File: src/rtl/uart_tx_arbiter_if.sv
// uart_tx_arbiter_if: bundles the requester strobe buses and the transmitter
// byte port that the arbiter sits between.
//   req_dat  [N*8]  byte from requester i at bits [8i+7:8i]
//   req_last [N]    byte ends requester i's message
//   req_we   [N]    write enable per requester
//   req_stb  [N]    strobe, held until the matching ack
//   req_ack  [N]    one-cycle ack per requester
//   tx_dat   [8]    byte to the transmitter
//   tx_we/tx_stb    write enable / strobe to the transmitter
//   tx_ack          transmitter ack
//   tx_full         transmitter FIFO full
// slave  = arbiter view, master = requester/transmitter environment view.
interface uart_tx_arbiter_if #(
  parameter int N = 2
);
  logic [N*8-1:0] req_dat;
  logic [N-1:0]   req_last;
  logic [N-1:0]   req_we;
  logic [N-1:0]   req_stb;
  logic [N-1:0]   req_ack;
  logic [7:0]     tx_dat;
  logic           tx_we;
  logic           tx_stb;
  logic           tx_ack;
  logic           tx_full;

  modport slave (
    input  req_dat, req_last, req_we, req_stb, tx_ack, tx_full,
    output req_ack, tx_dat, tx_we, tx_stb
  );

  modport master (
    output req_dat, req_last, req_we, req_stb, tx_ack, tx_full,
    input  req_ack, tx_dat, tx_we, tx_stb
  );
endinterface

File: src/rtl/uart_tx_arbiter.sv
// uart_tx_arbiter: shares one 8-bit UART TX byte port between N write-only
// requesters. Arbitration is per message: the owner keeps the grant until it
// writes a byte flagged last; messages are granted round-robin.
// Ports:
//   clk      system clock
//   rst      synchronous reset, active-high
//   bus      uart_tx_arbiter_if.slave (requester buses + transmitter port)
//   grant_o  one-hot current owner, 0 when idle
//   busy_o   a message is in progress
// Optional: define UART_ARB_TIMEOUT_EN to revoke a grant after TIMEOUT
// cycles in OWN with the owner inactive.
//
// state | meaning
// IDLE  | no owner, searching from ptr for an active requester
// OWN   | owner granted, waiting for its next byte (and tx not full)
// SEND  | byte on the transmitter port, waiting for tx_ack
// RESP  | ack pulse visible to the owner; release on last byte
module uart_tx_arbiter #(
  parameter int N       = 2,
  parameter int TIMEOUT = 1024
) (
  input  logic             clk,
  input  logic             rst,
  uart_tx_arbiter_if.slave bus,
  output logic [N-1:0]     grant_o,
  output logic             busy_o
);
  localparam int PW = (N > 1) ? $clog2(N) : 1;

  if (N < 2 || N > 8 || TIMEOUT < 1 || TIMEOUT > 65535) begin : g_bad_param
    $error("uart_tx_arbiter: N must be 2..8 and TIMEOUT 1..65535");
  end

  typedef enum logic [1:0] {IDLE, OWN, SEND, RESP} state_e;

  state_e         state_q, state_d;
  logic [N-1:0]   grant_q, grant_d;
  logic [N-1:0]   req_ack_q, req_ack_d;
  logic [PW-1:0]  owner_q, owner_d;
  logic [PW-1:0]  ptr_q, ptr_d;
  logic           last_q, last_d;
  logic [7:0]     tx_dat_q, tx_dat_d;
  logic           tx_stb_q, tx_stb_d;
  logic           busy_q, busy_d;

  logic [N-1:0]   act;
  logic           owner_act;
  logic           tmo_hit;
  logic           found;
  logic [PW-1:0]  pick_idx;
  logic [PW-1:0]  next_owner;

  assign act        = bus.req_stb & bus.req_we;
  assign owner_act  = act[owner_q];
  assign next_owner = (int'(owner_q) == N - 1) ? '0 : owner_q + PW'(1);

`ifdef UART_ARB_TIMEOUT_EN
  logic [15:0] tmo_q, tmo_d;

  // Counts only OWN cycles with the owner inactive; anything outside OWN
  // (including a byte being issued) clears it. A full-stall with the owner
  // active holds the count.
  always_comb begin
    tmo_d = '0;
    if (state_q == OWN) begin
      if (!owner_act) tmo_d = tmo_q + 16'd1;
      else            tmo_d = tmo_q;
    end
  end

  assign tmo_hit = (state_q == OWN) && !owner_act && (tmo_q + 16'd1 == 16'(TIMEOUT));

  always_ff @(posedge clk) begin
    if (rst) tmo_q <= '0;
    else     tmo_q <= tmo_d;
  end
`else
  assign tmo_hit = 1'b0;
`endif

  // First active requester searching ptr, ptr+1, ... mod N.
  always_comb begin
    int idx;
    found    = 1'b0;
    pick_idx = '0;
    for (int k = 0; k < N; k++) begin
      idx = int'(ptr_q) + k;
      if (idx >= N) idx = idx - N;
      if (!found && act[idx]) begin
        found    = 1'b1;
        pick_idx = PW'(idx);
      end
    end
  end

  always_comb begin
    state_d   = state_q;
    grant_d   = grant_q;
    req_ack_d = '0;
    owner_d   = owner_q;
    ptr_d     = ptr_q;
    last_d    = last_q;
    tx_dat_d  = tx_dat_q;
    tx_stb_d  = tx_stb_q;
    case (state_q)
      IDLE: begin
        if (found) begin
          grant_d = N'(1) << pick_idx;
          owner_d = pick_idx;
          state_d = OWN;
        end
      end
      OWN: begin
        if (owner_act) begin
          if (!bus.tx_full) begin
            tx_dat_d = bus.req_dat[int'(owner_q)*8 +: 8];
            last_d   = bus.req_last[owner_q];
            tx_stb_d = 1'b1;
            state_d  = SEND;
          end
        end else if (tmo_hit) begin
          grant_d = '0;
          ptr_d   = next_owner;
          state_d = IDLE;
        end
      end
      SEND: begin
        if (bus.tx_ack) begin
          tx_stb_d  = 1'b0;
          req_ack_d = grant_q;
          state_d   = RESP;
        end
      end
      RESP: begin
        if (last_q) begin
          grant_d = '0;
          ptr_d   = next_owner;
          state_d = IDLE;
        end else begin
          state_d = OWN;
        end
      end
      default: state_d = IDLE;
    endcase
    busy_d = (state_d != IDLE);
  end

  always_ff @(posedge clk) begin
    if (rst) begin
      state_q   <= IDLE;
      grant_q   <= '0;
      req_ack_q <= '0;
      owner_q   <= '0;
      ptr_q     <= '0;
      last_q    <= 1'b0;
      tx_dat_q  <= '0;
      tx_stb_q  <= 1'b0;
      busy_q    <= 1'b0;
    end else begin
      state_q   <= state_d;
      grant_q   <= grant_d;
      req_ack_q <= req_ack_d;
      owner_q   <= owner_d;
      ptr_q     <= ptr_d;
      last_q    <= last_d;
      tx_dat_q  <= tx_dat_d;
      tx_stb_q  <= tx_stb_d;
      busy_q    <= busy_d;
    end
  end

  assign bus.req_ack = req_ack_q;
  assign bus.tx_dat  = tx_dat_q;
  assign bus.tx_stb  = tx_stb_q;
  assign bus.tx_we   = tx_stb_q;
  assign grant_o     = grant_q;
  assign busy_o      = busy_q;
endmodule
File: src/flat_wrapper.sv
// flat-port wrapper written by rule: the top's interface ports become plain ports
module uart_tx_arbiter_flat 
#(
  parameter int N       = 2,
  parameter int TIMEOUT = 1024
)
  (clk, rst, grant_o, busy_o, bus_req_dat, bus_req_last, bus_req_we, bus_req_stb, bus_tx_ack, bus_tx_full, bus_req_ack, bus_tx_dat, bus_tx_we, bus_tx_stb);
  uart_tx_arbiter_if #(.N(N)) bus_i ();
  input  logic clk;
  input  logic rst;
  output logic [N-1:0] grant_o;
  output logic busy_o;
  input wire logic [$bits(bus_i.req_dat)-1:0] bus_req_dat;
  input wire logic [$bits(bus_i.req_last)-1:0] bus_req_last;
  input wire logic [$bits(bus_i.req_we)-1:0] bus_req_we;
  input wire logic [$bits(bus_i.req_stb)-1:0] bus_req_stb;
  input wire logic [$bits(bus_i.tx_ack)-1:0] bus_tx_ack;
  input wire logic [$bits(bus_i.tx_full)-1:0] bus_tx_full;
  output wire logic [$bits(bus_i.req_ack)-1:0] bus_req_ack;
  output wire logic [$bits(bus_i.tx_dat)-1:0] bus_tx_dat;
  output wire logic [$bits(bus_i.tx_we)-1:0] bus_tx_we;
  output wire logic [$bits(bus_i.tx_stb)-1:0] bus_tx_stb;
  assign bus_i.req_dat = bus_req_dat;
  assign bus_i.req_last = bus_req_last;
  assign bus_i.req_we = bus_req_we;
  assign bus_i.req_stb = bus_req_stb;
  assign bus_i.tx_ack = bus_tx_ack;
  assign bus_i.tx_full = bus_tx_full;
  assign bus_req_ack = bus_i.req_ack;
  assign bus_tx_dat = bus_i.tx_dat;
  assign bus_tx_we = bus_i.tx_we;
  assign bus_tx_stb = bus_i.tx_stb;
  uart_tx_arbiter #(.N(N), .TIMEOUT(TIMEOUT)) u_core (.clk(clk), .rst(rst), .bus(bus_i), .grant_o(grant_o), .busy_o(busy_o));
endmodule
File: config.mk
export PLATFORM = ihp-sg13g2
export DESIGN_NAME = uart_tx_arbiter_flat
export DESIGN_NICKNAME = d
export VERILOG_FILES = /design/src/rtl/uart_tx_arbiter_if.sv /design/src/rtl/uart_tx_arbiter.sv /design/src/flat_wrapper.sv
export SDC_FILE = /design/constraint.sdc
export NUM_CORES = 1
export LEC_CHECK = 0
export BUFFER_PORTS_ARGS = -buffer_cell sg13g2_buf_2
export CORE_MARGIN = 20
export CORE_UTILIZATION = 44
export DETAILED_ROUTE_END_ITERATION = 10
export HOLD_SLACK_MARGIN = 0.06
export PLACE_DENSITY_LB_ADDON = 0.05
export SKIP_CTS_REPAIR_TIMING = 1
export SLEW_MARGIN = 20
export SYNTH_ARGS = -nofsm -noshare
export SYNTH_HDL_FRONTEND = slang
export SYNTH_SLANG_ARGS = --single-unit
File: constraint.sdc
create_clock -name clk -period 0.9 [get_ports clk]
set_input_delay 0.18 -clock clk [delete_from_list [all_inputs] [get_ports clk]]
set_output_delay 0.18 -clock clk [all_outputs]
set_load 0.02 [all_outputs]
**Yosys cells after proc, flatten, opt, wreduce, memory -nomap -nowiden**

Index checks and enable logic that the tools add are counted.

- Bits in registers: 19
- Latch bits: 0
- RAM bits: 0
- ROM bits: 0
- Input bits: 26
- Memories kept: 0

- $add $sub $neg: 4
- Multipliers: 0
- Divide/modulo/power cells: 0
- $lt $le $gt $ge: 5
- Equal/unequal tests: 8
- Shift-type cells: 2
- Multiplexer cells: 30
- Bitwise operators: 4
- Reductions and logical operators: 12

Operators by type and width:

| operator | number |
|---|---|
| 32-bit by 3-bit < comparator with 1-bit output, second input constant | 2 |
| 32-bit 2-to-1 mux | 2 |
| 32-bit by 3-bit >= comparator with 1-bit output, second input constant | 1 |
| 32-bit by 3-bit subtractor with 32-bit output, second input constant | 1 |
| 1-bit 2-to-1 mux | 19 |
| 16-bit by 5-bit variable part select with 8-bit output | 1 |
| 2-bit 2-to-1 mux | 6 |
| 2-bit case mux with 4 select lines | 1 |
| 2-bit by 1-bit != test with 1-bit output, second input constant | 3 |
| 3-bit AND reduction | 2 |
| 2-bit nonzero test | 3 |
| 2-bit == test, second input constant | 2 |
| 2-bit != test, second input constant | 2 |
| 2-bit case mux with 2 select lines | 1 |
| 2-bit AND reduction | 2 |
| 4-bit AND reduction | 1 |
| 1-bit inverter | 3 |
| 3-bit OR reduction | 1 |
| 1-bit by 2-bit subtractor with 3-bit output, second input constant | 1 |
| 1-bit by 1-bit adder with 2-bit output, second input constant | 1 |
| 2-bit AND | 1 |
| 2-bit by 1-bit == test with 1-bit output, second input constant | 1 |
| 1-bit by 2-bit >= comparator with 1-bit output, second input constant | 1 |
| 2-bit logical NOT | 1 |
| other kinds (6) | 6 |

**Longest topological paths before layout**

Gate-level depths: netlist of run 1.

- Depth after elaboration: 12
- Mapped depth: 5
- Mapped depth without buffers: 4

**Least setup slack after synthesis of run 1**

Ideal clock, no wire load.

- Path kind: reg2reg
- Start: reg u_core.owner_q
- End: reg u_core.tx_dat_q[0], in the netlist u_core.bus.tx_dat[0]
- Data arrival time: 663 ps
- Required time: 762 ps
- Path slack: 99 ps
- Stages on the path, launching flop included: 6
- Period minus slack after synthesis: 801 ps
- Cell sequence: dfrbpq_1 nand3b_1 a21oi_2 nand2_2 buf_4 a221oi_1

- Cells in the longest elaborated chain, start to end: 3
- Elaborated cells on any way between the ends: 4
- Classes of those cells: 1 x shift; 2 x mux; 1 x reduce/logical

RTL lines:

| what | line | text |
|---|---|---|
| start: declaration | uart_tx_arbiter.sv:39 | `logic [PW-1:0] owner_q, owner_d;` |
| start signal: assignment | uart_tx_arbiter.sv:163 | `owner_q <= owner_d;` |
| parallel branches: the longest is 3 deep, another holds 16-bit by 5-bit variable part select with 8-bit output | -- |  |
| end signal: assignment | uart_tx_arbiter.sv:166 | `tx_dat_q <= tx_dat_d;` |
| end: declaration | uart_tx_arbiter.sv:42 | `logic [7:0] tx_dat_q, tx_dat_d;` |

Several ways; the timed one is not identified. The select of a mux whose other input is x is not followed.
A chain may end at the register's enable or synchronous reset.

**Worst setup path in the final report of run 1**

- Start: reg u_core.owner_q
- End: reg u_core.tx_dat_q[7], in the netlist u_core.bus.tx_dat[7]

The elaborated chain is that of the path after synthesis.

==> results of run 1 <==
power by group:
part | switching (mW) | total, mW | internal (mW)
sequential | 0.0153 | 1.20 | 1.18
clock | 0.187 | 0.301 | 0.114
combinational | 0.115 | 0.233 | 0.118
state kept, by name, indices dropped and copies added (netlist names):
| register | cells |
|---|---|
| u_core.owner_q | 1 |
| u_core.last_q | 1 |
| u_core.bus.req_ack | 2 |
| u_core.bus.tx_stb | 1 |
| u_core.grant_o | 2 |
| u_core.bus.tx_dat | 8 |
| u_core.ptr_q | 1 |
| u_core.state_q | 2 |
| u_core.busy_o | 1 |
stage by stage:
step,instance area [um2],total power [mW],setup slack [ns]
after floorplan,1910,1.34,0.0992
after global placement,2370,1.43,-0.0141
after detailed placement,2370,1.44,-0.0191
after CTS,2420,1.73,-0.0128
after global routing,2430,1.79,-0.0402
final,2430,1.73,0.0301
cell type report:
class / count / area, um2 / area share, %
repair buffers: 57 / 523 / 21.5
clock buffers: 5 / 45.4 / 1.86
tie cells: 19 / 138 / 5.67
inverters: 9 / 49.0 / 2.01
multi-input cells: 67 / 737 / 30.3
clock inverters: 1 / 5.44 / 0.224
flip-flops and latches: 19 / 936 / 38.5
metal layers:
layer / up-vias / routed length, um / global-route usage [%]
Metal1: 498 / - / -
Metal2: 390 / 2310 / 14.5
Metal3: 7 / 1630 / 8.04
Metal4: 0 / 31 / 0
Metal5: - / 0 / 0
synth_stat cells, drive strengths merged:
cell type  count
a21o           1
a21oi          8
a221oi        10
a22oi          2
and2           2
buf            7
dfrbpq        19
inv            9
mux2           9
nand2          6
nand2b         3
nand3          3
nand3b         3
nor2          15
nor2b          1
o21ai          1
or2            3
tiehi          1
cell families after synthesis:
| kind of cell | count (synthesis) | synth area share, % |
|---|---|---|
| flops | 19 | 52.2 |
| compound gates | 22 | 15.0 |
| buf+inv | 16 | 6.21 |
| mux | 9 | 9.17 |
| other cells | 1 | 0.407 |
| simple gates | 36 | 17.0 |
how the worst min path moves through the flow:
stage | slack [ns] | cells after the start | end | start
after floorplan | 0.28 | 2 | u_core.ptr_q | u_core.ptr_q
after global placement | 0.28 | 1 | u_core.bus.req_ack[1] | u_core.grant_o[1]
after detailed placement | 0.28 | 1 | u_core.bus.req_ack[1] | u_core.grant_o[1]
after CTS | 0.16 | 2 | u_core.bus.tx_stb | rst
after global routing | 0.16 | 2 | u_core.bus.tx_dat[1] | rst
final | 0.16 | 2 | u_core.bus.tx_dat[1] | rst
==> parameters.txt, run 1 <==
Parameter                              Value

Outcome
  Run status ... finished, final reports clean

Run
  Count of maximum capacitance violations ... 0

Floorplan
  Die span in y ... 104 um
  Number of cell rows ... 16
  Total core area ... 0.00383 mm2
  Floorplan die width ... 104 um
  Initial cell density of the core ... 46.5%
  Total number of tap cells ... 0
  Number of primary I/O pins ... 41
  Area enclosed by the die boundary ... 0.0107 mm2

Clocking
  Clock transition at the register clock pins on the worst setup and hold paths after CTS ... 0.06 ns
  Number of buffers created by CTS ... 5
  CTS Root Buffer Type ... sg13g2_buf_2
  Clock tree sinks ... 19
  Clock H-tree levels ... 2
  TritonCTS clock tree ... built
  Source-to-sink clock delay at the later pin of the worst-skew pair ... 0.20 ns
  Clk buf depth ... 2

Setup path
  Data required, critical path ... 0.95 ns
  R2R Setup Slk ... 0.03 ns
  Data arrival time of the critical path ... 0.92 ns
  Worst path top cell family by delay ... compound AO/OA/AOI/OAI gates
  Buffer and inverter count on the worst path ... 1
  Worst stage delay on the critical path ... 0.20 ns
  Slowest stage cell, crit path ... sg13g2_dfrbpq_2
  Critical Path Sink ... u_core.bus.tx_dat[7]
  R2R Path End ... u_core.bus.tx_dat[7]
  CP startpoint kind ... register
  Worst flop-to-flop path startpoint ... u_core.owner_q
  Number of logic stages on the critical path including buffering ... 5
  Endpoint kind of the worst setup timing path ... register
  Origin of the worst setup path ... u_core.owner_q
  Biggest fanout along the worst timing path ... 7
  Number of cells on the worst reg-to-reg path ... 5
  Classification of the worst setup path ... register to register
  Ordered list of cells on the worst path ... nand3b_1 -> a21oi_2 -> nand2_2 -> buf_4 -> a221oi_1

Cells and area
  Net total in the final layout ... 204
  Diodes inserted ... 0
  Post-Layout Cell Count ... 177
  Most used cells in the layout excluding fill and tap cells ... sg13g2_buf_2, sg13g2_tiehi, sg13g2_dfrbpq_1, sg13g2_nor2_1, sg13g2_buf_1
  Fraction of final layout cells sized beyond drive strength 1 ... 32.2%
  Most common cell after layout, fill and taps aside ... sg13g2_buf_2
  Fillers ... 199
  Core utilization of the finished layout ... 63.5%
  Layout area overhead ... 36.6%

Synth
  Syn Area/Cell ... 17.3 um2
  Synthesized instance count ... 103
  Yosys top cell by area ... sg13g2_dfrbpq_1
  Synthesis-stage register bit count ... 19
  Netlist Area Pre-Place ... 0.00178 mm2
  Fraction of the yosys area taken by sequential cells ... 52.2%
  Area share of the largest cell type after synthesis ... 52.2%
  Leading cell types by total area after synthesis ... sg13g2_dfrbpq_1, sg13g2_mux2_1, sg13g2_a221oi_1, sg13g2_nor2_1, sg13g2_a21oi_1
  Library cells used by synthesis ... 22
  Number of synthesis warnings ... 1

Power
  Power per Cell Area ... 711 mW/mm2
  Worst IR Drop VDD ... 6.21 mV
  Static power due to leakage ... 100 nW

GRT
  Maximum number of pins on one net before global-route repair ... 9
  Via count of the first global-routing pass ... 962
  Antenna violations before repair ... 0
  Combined global-route utilization of all metal layers ... 5.41%
  Gr ovfl total ... 0
  Wire length of the first global-routing pass ... 6130 um

Timing
  Slew Limit Headroom ... 94.6%
  Final hold violations ... 0
  Final Max Tran Viols ... 0
  Post-route setup TNS ... 0 ns
  Worst slew pin tran ... 0.134 ns
  Number of setup violations in the final report ... 0
  RSZ-0062 raised after global routing ... yes
  Final hold slack ... 0.160 ns
  Clock Skew ... 0.00995 ns
  Fraction of the cycle the final worst path needs ... 96.7%
  Max Clock Freq ... 1150 MHz
  Tmin final ... 0.870 ns
  Number of max-fanout violations in the final report ... 0

Route
  Post-route DRC ... 0
  Final routed wirelength across all metal layers ... 3970 um
  Detailed Routing Iterations Pass 1 ... 4
  Detailed-route wire length per cell ... 22.4 um
  Total via count in the routed design ... 895
  Via-per-instance ratio ... 5.06
  ANT nets after route ... 0
  Number of design-rule violations left by the first detailed-router iteration ... 34

Placement
  Routability congestion estimate from global placement ... 0.531
  Half-perimeter wire length of the detailed placement result ... 3290 um
  Quantity of I/O buffers inserted on ports ... 40
  Placed cells ... 171

Min path
  Type of the worst min-delay path ... input pin to register
(Power assumes the default switching activity.)
==> run 2: changes to the inputs <==
Settings changed: ABC_CLOCK_PERIOD_IN_PS from default to 900, BUFFER_PORTS_ARGS -buffer_cell sg13g2_buf_2 to default, CORE_AREA from default to 18 18 81 84, CORE_MARGIN 20 to default, CORE_UTILIZATION 44 to default, DIE_AREA from default to 0 0 99 102, DONT_BUFFER_PORTS from default to 1.
==> run 2 against run 1 <==
Via count fell by 17%. Sequential share of layout area rose by 8.1 points. Register-to-register slack got worse by 0.02 ns. Worst setup slack got worse by 0.018 ns. First-iteration DRC count rose by 2.9%. Highest routed layer unchanged.
==> parameters.txt, run 2 (same netlist as run 1, synthesis figures left out) <==
Parameter                              Value

Outcome
  Run status ... finished, final reports clean

Placement
  Quantity of I/O buffers inserted on ports ... 0
  Placed cells ... 124
  Half-perimeter wire length of the detailed placement result ... 2600 um
  Routability congestion estimate from global placement ... 0.502
  Worst slack at placement ... 0.00387 ns
  Placed cell area ... 0.00194 mm2

Route
  Post-route DRC ... 0
  Total via count in the routed design ... 746
  Detailed Routing Iterations Pass 1 ... 4
  Detailed-route wire length per cell ... 25.0 um
  ANT nets after route ... 0
  Via-per-instance ratio ... 5.74
  Final routed wirelength across all metal layers ... 3250 um
  Number of design-rule violations left by the first detailed-router iteration ... 35

GRT
  Via count of the first global-routing pass ... 768
  Gr ovfl total ... 0
  Antenna violations before repair ... 0
  Wire length of the first global-routing pass ... 4930 um
  Combined global-route utilization of all metal layers ... 4.71%
  Maximum number of pins on one net before global-route repair ... 19

Clocking
  Clock H-tree levels ... 2
  Clock tree sinks ... 19
  CTS Root Buffer Type ... sg13g2_buf_2
  Clk buf depth ... 2
  Number of buffers created by CTS ... 5
  Clock transition at the register clock pins on the worst setup and hold paths after CTS ... 0.06 ns
  TritonCTS clock tree ... built
  Source-to-sink clock delay at the later pin of the worst-skew pair ... 0.19 ns

Timing
  Number of max-fanout violations in the final report ... 0
  Slew Limit Headroom ... 92.2%
  Final hold violations ... 0
  Tmin final ... 0.888 ns
  Fraction of the cycle the final worst path needs ... 98.7%
  Worst slew pin tran ... 0.196 ns
  Number of setup violations in the final report ... 0
  Max Clock Freq ... 1130 MHz
  Clock Skew ... 0.00665 ns
  Final WS setup ... 0.0117 ns
  RSZ-0062 raised after global routing ... yes
  Final Max Tran Viols ... 0

Cells and area
  Diodes inserted ... 0
  Core utilization of the finished layout ... 49.9%
  Flip-flop count of the largest register after layout ... 8
  Final standard cell area without fillers ... 0.00200 mm2
  Fillers ... 239
  Most common cell after layout, fill and taps aside ... sg13g2_tiehi
  Most used cells in the layout excluding fill and tap cells ... sg13g2_tiehi, sg13g2_dfrbpq_1, sg13g2_nor2_1, sg13g2_inv_1, sg13g2_a221oi_1
  Layout area overhead ... 12.3%
  Net total in the final layout ... 157
  Post-Layout Cell Count ... 130
  Fraction of final layout cells sized beyond drive strength 1 ... 8.46%

Floorplan
  Floorplan die width ... 99 um
  Number of primary I/O pins ... 41
  Initial cell density of the core ... 44.4%
  Total core area ... 0.00401 mm2
  Die span in y ... 102 um
  Total number of tap cells ... 0
  Number of cell rows ... 17
  Area enclosed by the die boundary ... 0.0101 mm2

Setup path
  Endpoint kind of the worst setup timing path ... register
  CP startpoint kind ... register
  Biggest fanout along the worst timing path ... 6
  Ordered list of cells on the worst path ... nand3b_1 -> a21oi_2 -> nand2_2 -> buf_4 -> a221oi_1
  Slowest stage cell, crit path ... sg13g2_dfrbpq_2
  Data required, critical path ... 0.95 ns
  Worst stage delay on the critical path ... 0.20 ns
  Classification of the worst setup path ... register to register
  Data arrival time of the critical path ... 0.94 ns

Power
  Power after layout ... 1.64 mW
  Power per Cell Area ... 819 mW/mm2
  Worst IR Drop VDD ... 6.46 mV
  Static power due to leakage ... 131 nW

Min path
  Type of the worst min-delay path ... input pin to register

Run
  Count of maximum capacitance violations ... 0
-- run 2: changes by cell type in the layout (fill, tap and decap cells not counted), sizes merged --
cell  change
buf      -47
-- run 2: final timing paths --
kind                                      from                    to  slack, ns  cells past startpoint
worst max-delay path            u_core.owner_q  u_core.bus.tx_dat[4]       0.01                      5
worst min-delay path                       rst     u_core.grant_o[1]       0.03                      1
worst max register to register  u_core.owner_q  u_core.bus.tx_dat[4]       0.01                      5
worst min register to register    u_core.ptr_q          u_core.ptr_q       0.31                      2
-- run 2: layout make-up --
type | count | area [um2] | share of cell area [%]
inverters | 9 | 49.0 | 2.45
clock inverters | 1 | 5.44 | 0.272
clock buffers | 5 | 45.4 | 2.27
multi-input cells | 67 | 733 | 36.6
repair buffers | 10 | 98.0 | 4.90
tie cells | 19 | 138 | 6.89
flip-flops and latches | 19 | 933 | 46.6
-- run 2: critical path, delay by kind of cell (launching register included) --
family | cells | cell delay [ns]
AOI/OAI and AO/OA | 2 | 0.26
DFF | 1 | 0.20
and+or+nand+nor | 2 | 0.18
buffers and inverters | 1 | 0.10
-- run 2: routing by layer --
layer	wire length (um)	up-vias	track usage [%]
Metal3	1430	7	7.47
Metal1	-	404	-
Metal2	1760	335	11.8
Metal4	49	0	0
Metal5	0	-	0
-- run 2: metrics by stage --
stage	hold slack [ns]	TNS, ns
floorplan	0.281	0
global placement	0.240	0
detailed placement	0.245	0
CTS	0.0294	-0.0860
global route	0.00932	-0.517
finish	0.0333	0
-- run 2: power by group --
| part | total, mW | internal [mW] | switching, mW |
|---|---|---|---|
| Combinational | 0.138 | 0.0705 | 0.0674 |
| Clock | 0.291 | 0.114 | 0.178 |
| Sequential | 1.21 | 1.18 | 0.0311 |
==> run 3: changes to the inputs <==
Settings changed: ABC_CLOCK_PERIOD_IN_PS 900 to 1050.
Clock period 0.9 ns to 1.05 ns, I/O delays scaled along.
==> run 3 against run 2 <==
The flow now finishes with violations (fanout limit). First-iteration DRC count shrank 23%. Clock power shrank 15%. Wire length shrank 1.3%. Non-clock buffer count shrank 2. Cell area shrank 1.1%. Worst setup slack gained 0.069 ns. Total power shrank 14%. Critical path depth is the same. Clock skew shrank 0.0026 ns. Via count shrank 4.4%. Core utilization shrank 0.54 points.
==> parameters.txt, run 3 (same netlist as run 1, synthesis figures left out) <==
Parameter                              Value

Timing
  Worst slew pin tran ... 0.310 ns
  Fraction of the cycle the final worst path needs ... 92.3%
  Post-route setup TNS ... 0 ns
  Clock Skew ... 0.00401 ns
  Final hold violations ... 0
  Final WS setup ... 0.0805 ns
  Final Max Tran Viols ... 0
  RSZ-0062 raised after global routing ... no
  Final hold slack ... 0.148 ns
  Max Clock Freq ... 1030 MHz
  Number of max-fanout violations in the final report ... 1
  Tmin final ... 0.969 ns
  Number of setup violations in the final report ... 0
  Slew Limit Headroom ... 87.6%

Route
  ANT nets after route ... 0
  Post-route DRC ... 0
  Number of design-rule violations left by the first detailed-router iteration ... 27
  Detailed-route wire length per cell ... 25.0 um
  Via-per-instance ratio ... 5.57
  Detailed Routing Iterations Pass 1 ... 4
  Total via count in the routed design ... 713
  Final routed wirelength across all metal layers ... 3200 um

Clocking
  CTS Root Buffer Type ... sg13g2_buf_2
  TritonCTS clock tree ... built
  Number of buffers created by CTS ... 5
  Clock H-tree levels ... 2
  Clock tree sinks ... 19
  Clk buf depth ... 2
  Clock transition at the register clock pins on the worst setup and hold paths after CTS ... 0.06 ns
  Source-to-sink clock delay at the later pin of the worst-skew pair ... 0.19 ns

Cells and area
  Post-Layout Cell Count ... 128
  Core utilization of the finished layout ... 49.4%
  Fillers ... 253
  Net total in the final layout ... 155
  Diodes inserted ... 0
  Fraction of final layout cells sized beyond drive strength 1 ... 7.81%
  Flip-flop count of the largest register after layout ... 8
  Most used cells in the layout excluding fill and tap cells ... sg13g2_dfrbpq_1, sg13g2_tiehi, sg13g2_nor2_1, sg13g2_inv_1, sg13g2_a221oi_1
  Final standard cell area without fillers ... 0.00198 mm2
  Layout area overhead ... 11.1%

Floorplan
  Floorplan die width ... 99 um
  Area enclosed by the die boundary ... 0.0101 mm2
  Total number of tap cells ... 0
  Total core area ... 0.00401 mm2
  Number of cell rows ... 17
  Number of primary I/O pins ... 41
  Die span in y ... 102 um
  Initial cell density of the core ... 44.4%

Placement
  Worst slack at placement ... 0.0946 ns
  Placed cells ... 121
  Quantity of I/O buffers inserted on ports ... 0
  Half-perimeter wire length of the detailed placement result ... 2580 um
  Routability congestion estimate from global placement ... 0.500
  Placed cell area ... 0.00191 mm2

Setup path
  Worst stage delay on the critical path ... 0.20 ns
  Classification of the worst setup path ... register to register
  Most numerous cell on the critical path ... sg13g2_buf_1
  Worst path top cell family by delay ... buffers and inverters
  R2R Setup Slk ... 0.08 ns
  Ordered list of cells on the worst path ... nand3b_1 -> a21oi_2 -> buf_1 -> buf_1 -> a221oi_1
  Biggest fanout along the worst timing path ... 6
  R2R Path End ... u_core.bus.tx_dat[2]
  Data required, critical path ... 1.11 ns
  Number of cells on the worst reg-to-reg path ... 5
  Buffer and inverter count on the worst path ... 2
  Slowest stage cell, crit path ... sg13g2_dfrbpq_1
  Data arrival time of the critical path ... 1.03 ns
  CP startpoint kind ... register
  Worst flop-to-flop path startpoint ... u_core.owner_q
  Endpoint kind of the worst setup timing path ... register

Run
  Count of maximum capacitance violations ... 0

Power
  Power per Cell Area ... 710 mW/mm2
  Worst IR Drop VDD ... 3.87 mV
  Power after layout ... 1.41 mW
  Static power due to leakage ... 130 nW

Min path
  Startpoint of the tightest hold check path ... rst
  WHS Endpoint ... u_core.bus.req_ack[1]
  WHS Path Cells ... 2
  Type of the worst min-delay path ... input pin to register

GRT
  Via count of the first global-routing pass ... 790
  Gr ovfl total ... 0
  Wire length of the first global-routing pass ... 4930 um
  Combined global-route utilization of all metal layers ... 4.65%
  Maximum number of pins on one net before global-route repair ... 19
  Antenna violations before repair ... 0

Outcome
  Failing checks ... fanout limit
  Run status ... complete, but fails checks
==> run 3: cell count changes in the layout (fill, tap and decap cells not counted) <==
cell / before / now
sg13g2_dfrbpq_1: 18 / 19
sg13g2_buf_2: 6 / 7
sg13g2_dlygate4sd3_1: 0 / 1
sg13g2_buf_8: 1 / 0
sg13g2_buf_1: 7 / 4
sg13g2_dfrbpq_2: 1 / 0
==> run 3: cell type report <==
| cell class | instances | area, um2 | share of cell area [%] |
|---|---|---|---|
| inverter | 9 | 49.0 | 2.47 |
| clock buffer | 5 | 45.4 | 2.29 |
| sequential | 19 | 931 | 47.0 |
| multi-input combinational | 67 | 733 | 37.0 |
| timing repair buffer | 8 | 78.0 | 3.94 |
| clock inverter | 1 | 5.44 | 0.275 |
| tie | 19 | 138 | 6.97 |
==> run 3: report_power, final <==
part           switching (mW)  internal [mW]  total, mW
logic                  0.0633         0.0583      0.122
clock network           0.149         0.0973      0.246
registers              0.0264           1.01       1.04
total                   0.239           1.17       1.41
==> run 3: worst max-delay path by stage <==
stage,from,endpoint,slack [ns],cells past startpoint
after floorplan,bus_req_we[0],u_core.bus.tx_dat[0],0.25,5
after global placement,bus_req_we[0],u_core.bus.tx_dat[0],0.11,5
after detailed placement,bus_req_we[0],u_core.bus.tx_dat[7],0.09,5
after CTS,u_core.owner_q,u_core.bus.tx_dat[7],0.08,5
after global routing,u_core.owner_q,u_core.bus.tx_dat[2],0.01,5
final,u_core.owner_q,u_core.bus.tx_dat[2],0.08,5
==> run 3: routing by layer <==
metal / share of wire [%] / up-vias / track usage (%) / wire length (um)
Metal2: 54 / 304 / 11.1 / 1710
Metal3: 46 / 6 / 7.77 / 1470
Metal5: 0 / - / 0 / 0
Metal1: - / 403 / - / -
Metal4: 0.66 / 0 / 0 / 21
